===== src/rtl/genbuf_rx_pkg.sv =====
// ----------------------------------------------------------------------------
// Module   : genbuf_rx_pkg
// Brief    : Shared types and widths for the genbuf receiver-side responder.
// Revision : 1.0
// ----------------------------------------------------------------------------
`default_nettype none

package genbuf_rx_pkg;

  localparam int c_num_ch = 2;
  localparam int c_lat_w  = 4;
  localparam int c_stat_w = 16;

  typedef enum logic [1:0] {
    IDLE = 2'd0,
    WAIT = 2'd1,
    ACK  = 2'd2
  } rx_state_t;

endpackage

`default_nettype wire


===== src/rtl/genbuf_rx_responder_if.sv =====
// ----------------------------------------------------------------------------
// Module   : genbuf_rx_responder_if
// Brief    : Buffer-side request/ack and consumer-side FIFO head signals.
// Revision : 1.0
// ----------------------------------------------------------------------------
`default_nettype none

interface genbuf_rx_responder_if #(
  parameter int DW = 8
);

  logic [1:0]    btor_req;
  logic [DW-1:0] buf_data;
  logic [1:0]    rtob_ack;
  logic          out_valid;
  logic [DW-1:0] out_data;
  logic          out_ready;

  // master: the buffer and downstream consumer environment
  modport master (
    output btor_req,
    output buf_data,
    output out_ready,
    input  rtob_ack,
    input  out_valid,
    input  out_data
  );

  // slave: the responder itself
  modport slave (
    input  btor_req,
    input  buf_data,
    input  out_ready,
    output rtob_ack,
    output out_valid,
    output out_data
  );

endinterface

`default_nettype wire


===== src/rtl/genbuf_rx_fifo.sv =====
// ----------------------------------------------------------------------------
// Module   : genbuf_rx_fifo
// Brief    : DEPTH x DW synchronous FIFO, simultaneous push/pop, no bypass.
// Revision : 1.0
// ----------------------------------------------------------------------------
`default_nettype none

module genbuf_rx_fifo #(
  parameter int DW    = 8,
  parameter int DEPTH = 4
) (
  input  wire                     clk,
  input  wire                     rst_n,
  input  wire                     push,
  input  wire  [DW-1:0]           push_data,
  input  wire                     pop,
  output logic [DW-1:0]           head_data,
  output logic                    head_valid,
  output logic [$clog2(DEPTH):0]  count
);

  localparam int c_aw = $clog2(DEPTH);

  logic [DW-1:0]   r_mem [DEPTH];
  logic [c_aw-1:0] r_wr_ptr;
  logic [c_aw-1:0] r_rd_ptr;
  logic [c_aw:0]   r_count;

  logic w_do_pop;
  logic w_do_push;
  logic w_full;

  assign w_full    = (r_count == (c_aw+1)'(DEPTH));
  assign w_do_pop  = pop && (r_count != '0);
  // A pop in the same cycle frees the slot a push into a full FIFO needs.
  assign w_do_push = push && (!w_full || w_do_pop);

  always_ff @(posedge clk) begin
    if (w_do_push) begin
      r_mem[r_wr_ptr] <= push_data;
    end
  end

  always_ff @(posedge clk or negedge rst_n) begin
    if (!rst_n) begin
      r_wr_ptr <= '0;
      r_rd_ptr <= '0;
      r_count  <= '0;
    end else begin
      if (w_do_push) begin
        r_wr_ptr <= r_wr_ptr + c_aw'(1);
      end
      if (w_do_pop) begin
        r_rd_ptr <= r_rd_ptr + c_aw'(1);
      end
      case ({w_do_push, w_do_pop})
        2'b10:   r_count <= r_count + (c_aw+1)'(1);
        2'b01:   r_count <= r_count - (c_aw+1)'(1);
        default: r_count <= r_count;
      endcase
    end
  end

  assign head_data  = r_mem[r_rd_ptr];
  assign head_valid = (r_count != '0);
  assign count      = r_count;

endmodule

`default_nettype wire


===== src/rtl/genbuf_rx_responder.sv =====
// ----------------------------------------------------------------------------
// Module   : genbuf_rx_responder
// Brief    : Two-channel genbuf receiver responder with shared local FIFO.
//            GENBUF_RX_STATS_EN enables per-channel completion counters.
// Revision : 1.0
// ----------------------------------------------------------------------------
`default_nettype none

module genbuf_rx_responder
  import genbuf_rx_pkg::*;
#(
  parameter int DW      = 8,
  parameter int ACK_LAT = 2,
  parameter int DEPTH   = 4
) (
  input  wire                    clk,
  input  wire                    rst_n,
  genbuf_rx_responder_if.slave   bus,
  output logic                   proto_err,
  output logic [c_stat_w-1:0]    stat_cnt0,
  output logic [c_stat_w-1:0]    stat_cnt1
);

  localparam int                 c_cw      = $clog2(DEPTH) + 1;
  localparam logic [c_lat_w-1:0] c_ack_lat = c_lat_w'(ACK_LAT);

  logic [c_cw-1:0]                   w_count;
  logic                              w_fifo_valid;
  logic [DW-1:0]                     w_fifo_data;
  logic                              w_pop;
  logic [c_num_ch-1:0]               w_push;
  logic [c_num_ch-1:0]               w_in_wait;
  logic [c_num_ch-1:0]               w_drop;
  logic [c_num_ch-1:0]               w_ack;
  logic [1:0]                        w_reserved;
  logic [c_cw:0]                     w_need;
  logic                              w_slot_free;
  logic                              w_both;
  logic [c_num_ch-1:0][c_stat_w-1:0] w_stat;
  logic                              r_proto_err;

  assign w_pop      = w_fifo_valid && bus.out_ready;
  assign w_both     = &bus.btor_req;
  assign w_reserved = {1'b0, w_in_wait[0]} + {1'b0, w_in_wait[1]};

  // Occupancy after this cycle's pop plus slots already promised to WAIT channels.
  assign w_need      = {1'b0, w_count} - (c_cw+1)'(w_pop) + (c_cw+1)'(w_reserved);
  assign w_slot_free = (w_need < (c_cw+1)'(DEPTH));

  for (genvar i = 0; i < c_num_ch; i++) begin : g_ch
    rx_state_t          r_state;
    logic [c_lat_w-1:0] r_cnt;
    logic               r_ack;
    logic               w_go;
    logic               w_start;
    logic               w_fire;

    // Channel 1 freezes whenever both requests collide; channel 0 wins.
    assign w_go         = (i == 0) || !w_both;
    assign w_start      = w_go && (r_state == IDLE) && bus.btor_req[i] && w_slot_free;
    assign w_fire       = w_go && (r_state == WAIT) && bus.btor_req[i] && (r_cnt == '0);
    assign w_push[i]    = w_fire || (w_start && (c_ack_lat == '0));
    assign w_drop[i]    = (r_state == WAIT) && !bus.btor_req[i];
    assign w_in_wait[i] = (r_state == WAIT);
    assign w_ack[i]     = r_ack;

    always_ff @(posedge clk or negedge rst_n) begin
      if (!rst_n) begin
        r_state <= IDLE;
        r_cnt   <= '0;
        r_ack   <= 1'b0;
      end else if (w_go) begin
        case (r_state)
          IDLE: begin
            if (w_start) begin
              r_cnt <= c_ack_lat;
              if (c_ack_lat == '0) begin
                r_state <= ACK;
                r_ack   <= 1'b1;
              end else begin
                r_state <= WAIT;
              end
            end
          end
          WAIT: begin
            if (!bus.btor_req[i]) begin
              r_state <= IDLE;
            end else if (r_cnt == '0) begin
              r_state <= ACK;
              r_ack   <= 1'b1;
            end else begin
              r_cnt <= r_cnt - c_lat_w'(1);
            end
          end
          ACK: begin
            if (!bus.btor_req[i]) begin
              r_state <= IDLE;
              r_ack   <= 1'b0;
            end
          end
          default: begin
            r_state <= IDLE;
            r_ack   <= 1'b0;
          end
        endcase
      end
    end

`ifdef GENBUF_RX_STATS_EN
    logic [c_stat_w-1:0] r_stat;

    always_ff @(posedge clk or negedge rst_n) begin
      if (!rst_n) begin
        r_stat <= '0;
      end else if (w_go && (r_state == ACK) && !bus.btor_req[i] && (r_stat != '1)) begin
        r_stat <= r_stat + c_stat_w'(1);
      end
    end

    assign w_stat[i] = r_stat;
`else
    assign w_stat[i] = '0;
`endif
  end

  always_ff @(posedge clk or negedge rst_n) begin
    if (!rst_n) begin
      r_proto_err <= 1'b0;
    end else if (w_both || (|w_drop)) begin
      r_proto_err <= 1'b1;
    end
  end

  genbuf_rx_fifo #(
    .DW    (DW),
    .DEPTH (DEPTH)
  ) u_fifo (
    .clk        (clk),
    .rst_n      (rst_n),
    .push       (|w_push),
    .push_data  (bus.buf_data),
    .pop        (w_pop),
    .head_data  (w_fifo_data),
    .head_valid (w_fifo_valid),
    .count      (w_count)
  );

  assign bus.rtob_ack  = w_ack;
  assign bus.out_valid = w_fifo_valid;
  assign bus.out_data  = w_fifo_data;
  assign proto_err     = r_proto_err;
  assign stat_cnt0     = w_stat[0];
  assign stat_cnt1     = w_stat[1];

endmodule

`default_nettype wire

===== src/flat_wrapper.sv =====
// flat-port wrapper written by rule: the top's interface ports become plain ports
module genbuf_rx_responder_flat import genbuf_rx_pkg::*;
#(
  parameter int DW      = 8,
  parameter int ACK_LAT = 2,
  parameter int DEPTH   = 4
)
  (clk, rst_n, proto_err, stat_cnt0, stat_cnt1, bus_btor_req, bus_buf_data, bus_out_ready, bus_rtob_ack, bus_out_valid, bus_out_data);
  genbuf_rx_responder_if #(.DW(DW)) bus_i ();
  input  wire clk;
  input  wire rst_n;
  output logic proto_err;
  output logic [c_stat_w-1:0] stat_cnt0;
  output logic [c_stat_w-1:0] stat_cnt1;
  input wire logic [$bits(bus_i.btor_req)-1:0] bus_btor_req;
  input wire logic [$bits(bus_i.buf_data)-1:0] bus_buf_data;
  input wire logic [$bits(bus_i.out_ready)-1:0] bus_out_ready;
  output wire logic [$bits(bus_i.rtob_ack)-1:0] bus_rtob_ack;
  output wire logic [$bits(bus_i.out_valid)-1:0] bus_out_valid;
  output wire logic [$bits(bus_i.out_data)-1:0] bus_out_data;
  assign bus_i.btor_req = bus_btor_req;
  assign bus_i.buf_data = bus_buf_data;
  assign bus_i.out_ready = bus_out_ready;
  assign bus_rtob_ack = bus_i.rtob_ack;
  assign bus_out_valid = bus_i.out_valid;
  assign bus_out_data = bus_i.out_data;
  genbuf_rx_responder #(.DW(DW), .ACK_LAT(ACK_LAT), .DEPTH(DEPTH)) u_core (.clk(clk), .rst_n(rst_n), .bus(bus_i), .proto_err(proto_err), .stat_cnt0(stat_cnt0), .stat_cnt1(stat_cnt1));
endmodule

===== config.mk =====
export PLATFORM = ihp-sg13g2
export DESIGN_NAME = genbuf_rx_responder_flat
export DESIGN_NICKNAME = d
export VERILOG_FILES = /design/src/rtl/genbuf_rx_pkg.sv /design/src/rtl/genbuf_rx_responder_if.sv /design/src/rtl/genbuf_rx_fifo.sv /design/src/rtl/genbuf_rx_responder.sv /design/src/flat_wrapper.sv
export SDC_FILE = /design/constraint.sdc
export NUM_CORES = 1
export LEC_CHECK = 0
export BUFFER_PORTS_ARGS = -buffer_cell sg13g2_buf_2
export CAP_MARGIN = 20
export CORE_AREA = 30 30 125 128
export DETAILED_ROUTE_END_ITERATION = 16
export DIE_AREA = 0 0 155 158
export HOLD_SLACK_MARGIN = 0.06
export PLACE_DENSITY = 0.93
export SLEW_MARGIN = 10
export SYNTH_ARGS = -nofsm -noshare
export SYNTH_HDL_FRONTEND = slang
export SYNTH_SLANG_ARGS = --single-unit

===== constraint.sdc =====
create_clock -name clk -period 3.75 [get_ports clk]
set_input_delay 0.75 -clock clk [delete_from_list [all_inputs] [get_ports clk]]
set_output_delay 0.75 -clock clk [all_outputs]
set_load 0.05 [all_outputs]

==> impl_results.md <==
- Number of routed nets with antenna violations: 0
- Clock Sinks: 54
- XOR/XNOR Fraction of Synth Area: under 10%
- Sequential area share after synthesis: 51.0%
- Power per Cell Area: around 330 nW/um2
- DRC: 0
- Die Wd: between 150 and 200 um
- Nets: between 300 and 400
- Yosys cell types: 35
- Cells resized by post-CTS repair: 0
- Period utilization: 64.5%
- Min-delay src: u_core.u_fifo.r_rd_ptr[1]
- DP HPWL: roughly 7.2 mm
- Complex-gate fraction of the synthesized area: 6.29%
- Syn avg cell area: roughly 19 um2
- Part of the power in combinational logic: 29.2%
- Headroom to the max-slew limit: about four fifths
- Worst reg2reg setup slack: 1700 ps
- Max-fanout violation count: 0
- Yosys warns: 1
- Startpoint types: input pin
- First-pass GRT wire length: around 14 mm
- Metal4 WL: about 300 um
- Avg Vias per Cell: between 5 and 6
- Max_cap viols: 0
- WL final: between 9 and 10 mm
- Flop pwr share: 59.7%
- Worst Hold Path EP: u_core.u_fifo.r_rd_ptr[1]
- Worst hold path depth: 1
- Fin. Hold Viols: 0
- Initial Util: just under 60%
- RR Startpoint: u_core.g_ch[1].r_state[0]
- DR WL/cell: ~27 um
- Grt ovf: 0
- Setup WS post-layout: 1330 ps
- Clk root buf: buf_4
- Pint: around 1.4 mW
- Req. time, crit path: 3860 ps
- TritonRoute pass-1 iters: 4
- Tmin final: 2420 ps
- Vias in the first global route: 2103
- Worst slew pin tran: around 550 ps
- Area share of and/or/nand/nor cells after synthesis: between 10 and 15%
- Leak Pwr: 235 nW
- Initial antenna violation count: 0
- Die Ht: roughly 160 um
- # Taps: 0
- WL Metal2: roughly 4.6 mm
- Slew Viols, Final: 0
- RSZ-0062 raised after global routing: false
- Hold_buf cts: 0
- Final Util: a little under two thirds
- GRT Util Overall: 5.27%
- RR Endpoint: u_core.u_fifo.r_mem[1][5]
- Crit path DAT: between 2000 and 3000 ps
- Clock-pin slew on the worst setup and hold paths: 50 ps
- H-tree levels: 3
- Clock buffer count from CTS: 9
- Maximum fanout along the worst path: 8
- Iter 0 DRT Violations: between 100 and 150
- Sw Pwr: 0.489 mW
- Fin Clk Skew: 5.95 ps
- CP Class: in2reg
- Reg2reg path depth: 5
- Mapped Cells: 274
- Run status: complete, no violations
- Clock power share: between 10 and 15%
- Worst skew pair latency: approximately 230 ps
- Gpl congestion: 0.529
- Clock buffer depth: 2
- CP endpoint kind: flop
- Io pins: 57
- #FFs+latches synth: 54
- Wire length on Metal3: just over 4 mm
- Vias: roughly 2000
- Share of post-route cells with drive strength above 1: 11.1%
- Largest net degree at the start of global routing: 9
- Hold crit path type: reg2reg
- Main combinational cell family by area after synthesis: multiplexers
- VDD IR max: 0.00194 V
- Switching share of power: between 20% and 30%
- Worst slack at placement: approximately 1100 ps
- P&R area growth vs syn: 9.33%
- Post-Syn Area: around 5200 um2
- Die area: between 20000 and 25000 um2
- Post-CTS setup buffers: 0
- Max Fclk: 414 MHz
- Hold Worst Slack: slightly below 300 ps
- Core area: 8940 um2
- Mux cell area share after synthesis: about 18%
- Core Rows: 25
- Post-route setup TNS: 0 ps
- Antenna diode count: 0
- PortBufs: 24
- CTS tree: built
- Endpoints failing setup: 0
cell usage in the layout, fill, tap and decap left out:
cell type   n
nand2_1    12
nand2_2     1
or2_1       3
tielo      32
buf_4       9
nor2b_2     1
or3_1       1
dfrbpq_1   54
a21oi_1    15
xor2_1      2
mux4_1      8
a221oi_1    2
nor4_1      2
nor2b_1     3
nor2_1     11
and3_1      2
a21o_1      1
and2_1      1
mux2_1     34
xnor2_1     3
nand3_1    11
o21ai_1    14
buf_1       8
nand2b_1   10
nor4_2      1
nor3_1      8
inv_1      12
or4_1       2
a22oi_1     2
nand4_1     6
tiehi      32
buf_2      24
nor3_2      1
nand3b_1    5
cell usage after synthesis:
cell	n	area [um2]
a21o_1	1	12.7
a21oi_1	15	136
a221oi_1	2	29.0
a22oi_1	2	21.7
and2_1	1	9.07
and3_1	2	25.4
buf_1	39	283
buf_2	2	18.1
buf_4	4	58.1
buf_8	1	23.6
dfrbpq_1	54	2650
inv_1	10	54.4
mux2_1	34	617
mux4_1	8	305
nand2_1	12	87.1
nand2_2	1	10.9
nand2b_1	10	90.7
nand3_1	11	99.8
nand3b_1	5	63.5
nand4_1	6	65.3
nor2_1	11	79.8
nor2b_1	3	27.2
nor2b_2	1	12.7
nor3_1	8	72.6
nor3_2	1	16.3
nor4_1	2	21.8
nor4_2	1	21.8
o21ai_1	14	127
or2_1	3	27.2
or3_1	1	12.7
or4_1	2	29.0
tiehi	1	7.26
tielo	1	7.26
xnor2_1	3	43.5
xor2_1	2	29.0
per-layer routing:
layer   vias to the layer above  GRT usage [%]  part of all wire [%]
Metal1                     1031              -                     -
Metal4                        2              0                   3.3
Metal5                        -              0                  0.26
Metal2                      904           13.7                    51
Metal3                       60           8.08                    46
power by group through the flow:
| stage | Clock (mW) | Sequential, mW | Combinational (mW) |
|---|---|---|---|
| 6_report | 0.205 | 1.11 | 0.542 |
| 2_1_floorplan | 0 | 1.09 | 0.445 |
| 3_3_place_gp | 0 | 1.11 | 0.526 |
| 5_1_grt | 0.229 | 1.12 | 0.575 |
| 4_1_cts | 0.211 | 1.11 | 0.546 |
| 3_5_place_dp | 0 | 1.12 | 0.543 |
area by class of cell:
type                            instances  area (um2)
Clock buffer                            9         131
Clock inverter                          2        10.9
Fill cell                             420        3260
Inverter                               10        54.4
Multi-Input combinational cell        162        2090
Sequential cell                        54        2650
Tie cell                               64         464
Timing Repair Buffer                   32         276
worst max-delay path, stage by stage:
cell and delay (ps):
buf_2 80, buf_1 120, nor2b_1 150, nand4_1 310, a22oi_1 330, nand3b_1 550, mux2_1 240
stage by stage:
stage | cells | total power [mW] | instance area, um2
2_1_floorplan | 336 | 1.53 | 5640
5_1_grt | 333 | 1.93 | 5680
4_1_cts | 333 | 1.87 | 5680
6_report | 333 | 1.86 | 5680
3_5_place_dp | 322 | 1.66 | 5530
3_3_place_gp | 322 | 1.64 | 5530
sequential cells by signal (all words and copies together), names as in the netlist:
name / flops
u_core.g_ch.r_ack: 2
u_core.g_ch.r_cnt: 8
u_core.g_ch.r_state: 4
u_core.proto_err: 1
u_core.u_fifo.count: 3
u_core.u_fifo.r_mem: 32
u_core.u_fifo.r_rd_ptr: 2
u_core.u_fifo.r_wr_ptr: 2
worst max path at each step:
stage               startpoint                         to  slack (ps)  cells after the start
2_1_floorplan  bus_btor_req[0]  u_core.u_fifo.r_mem[2][0]        1980                      9
3_3_place_gp   bus_btor_req[0]  u_core.u_fifo.r_mem[1][4]        1160                      7
3_5_place_dp   bus_btor_req[0]  u_core.u_fifo.r_mem[1][5]        1070                      7
4_1_cts        bus_btor_req[0]  u_core.u_fifo.r_mem[1][5]        1320                      7
5_1_grt        bus_btor_req[0]  u_core.u_fifo.r_mem[1][3]        1190                      7
6_report       bus_btor_req[0]  u_core.u_fifo.r_mem[1][5]        1330                      7
logic make-up (layout without fill, tap and decap cells):
logic type	Yosys count	count (layout)
other	2	64
AOI/OAI and AO/OA	34	34
and+or+nand+nor	81	81
buffers and inverters	56	53
DFF	54	54
muxes	42	42
xor gates and xnor gates	5	5
Power figures use the tool's default switching activity.
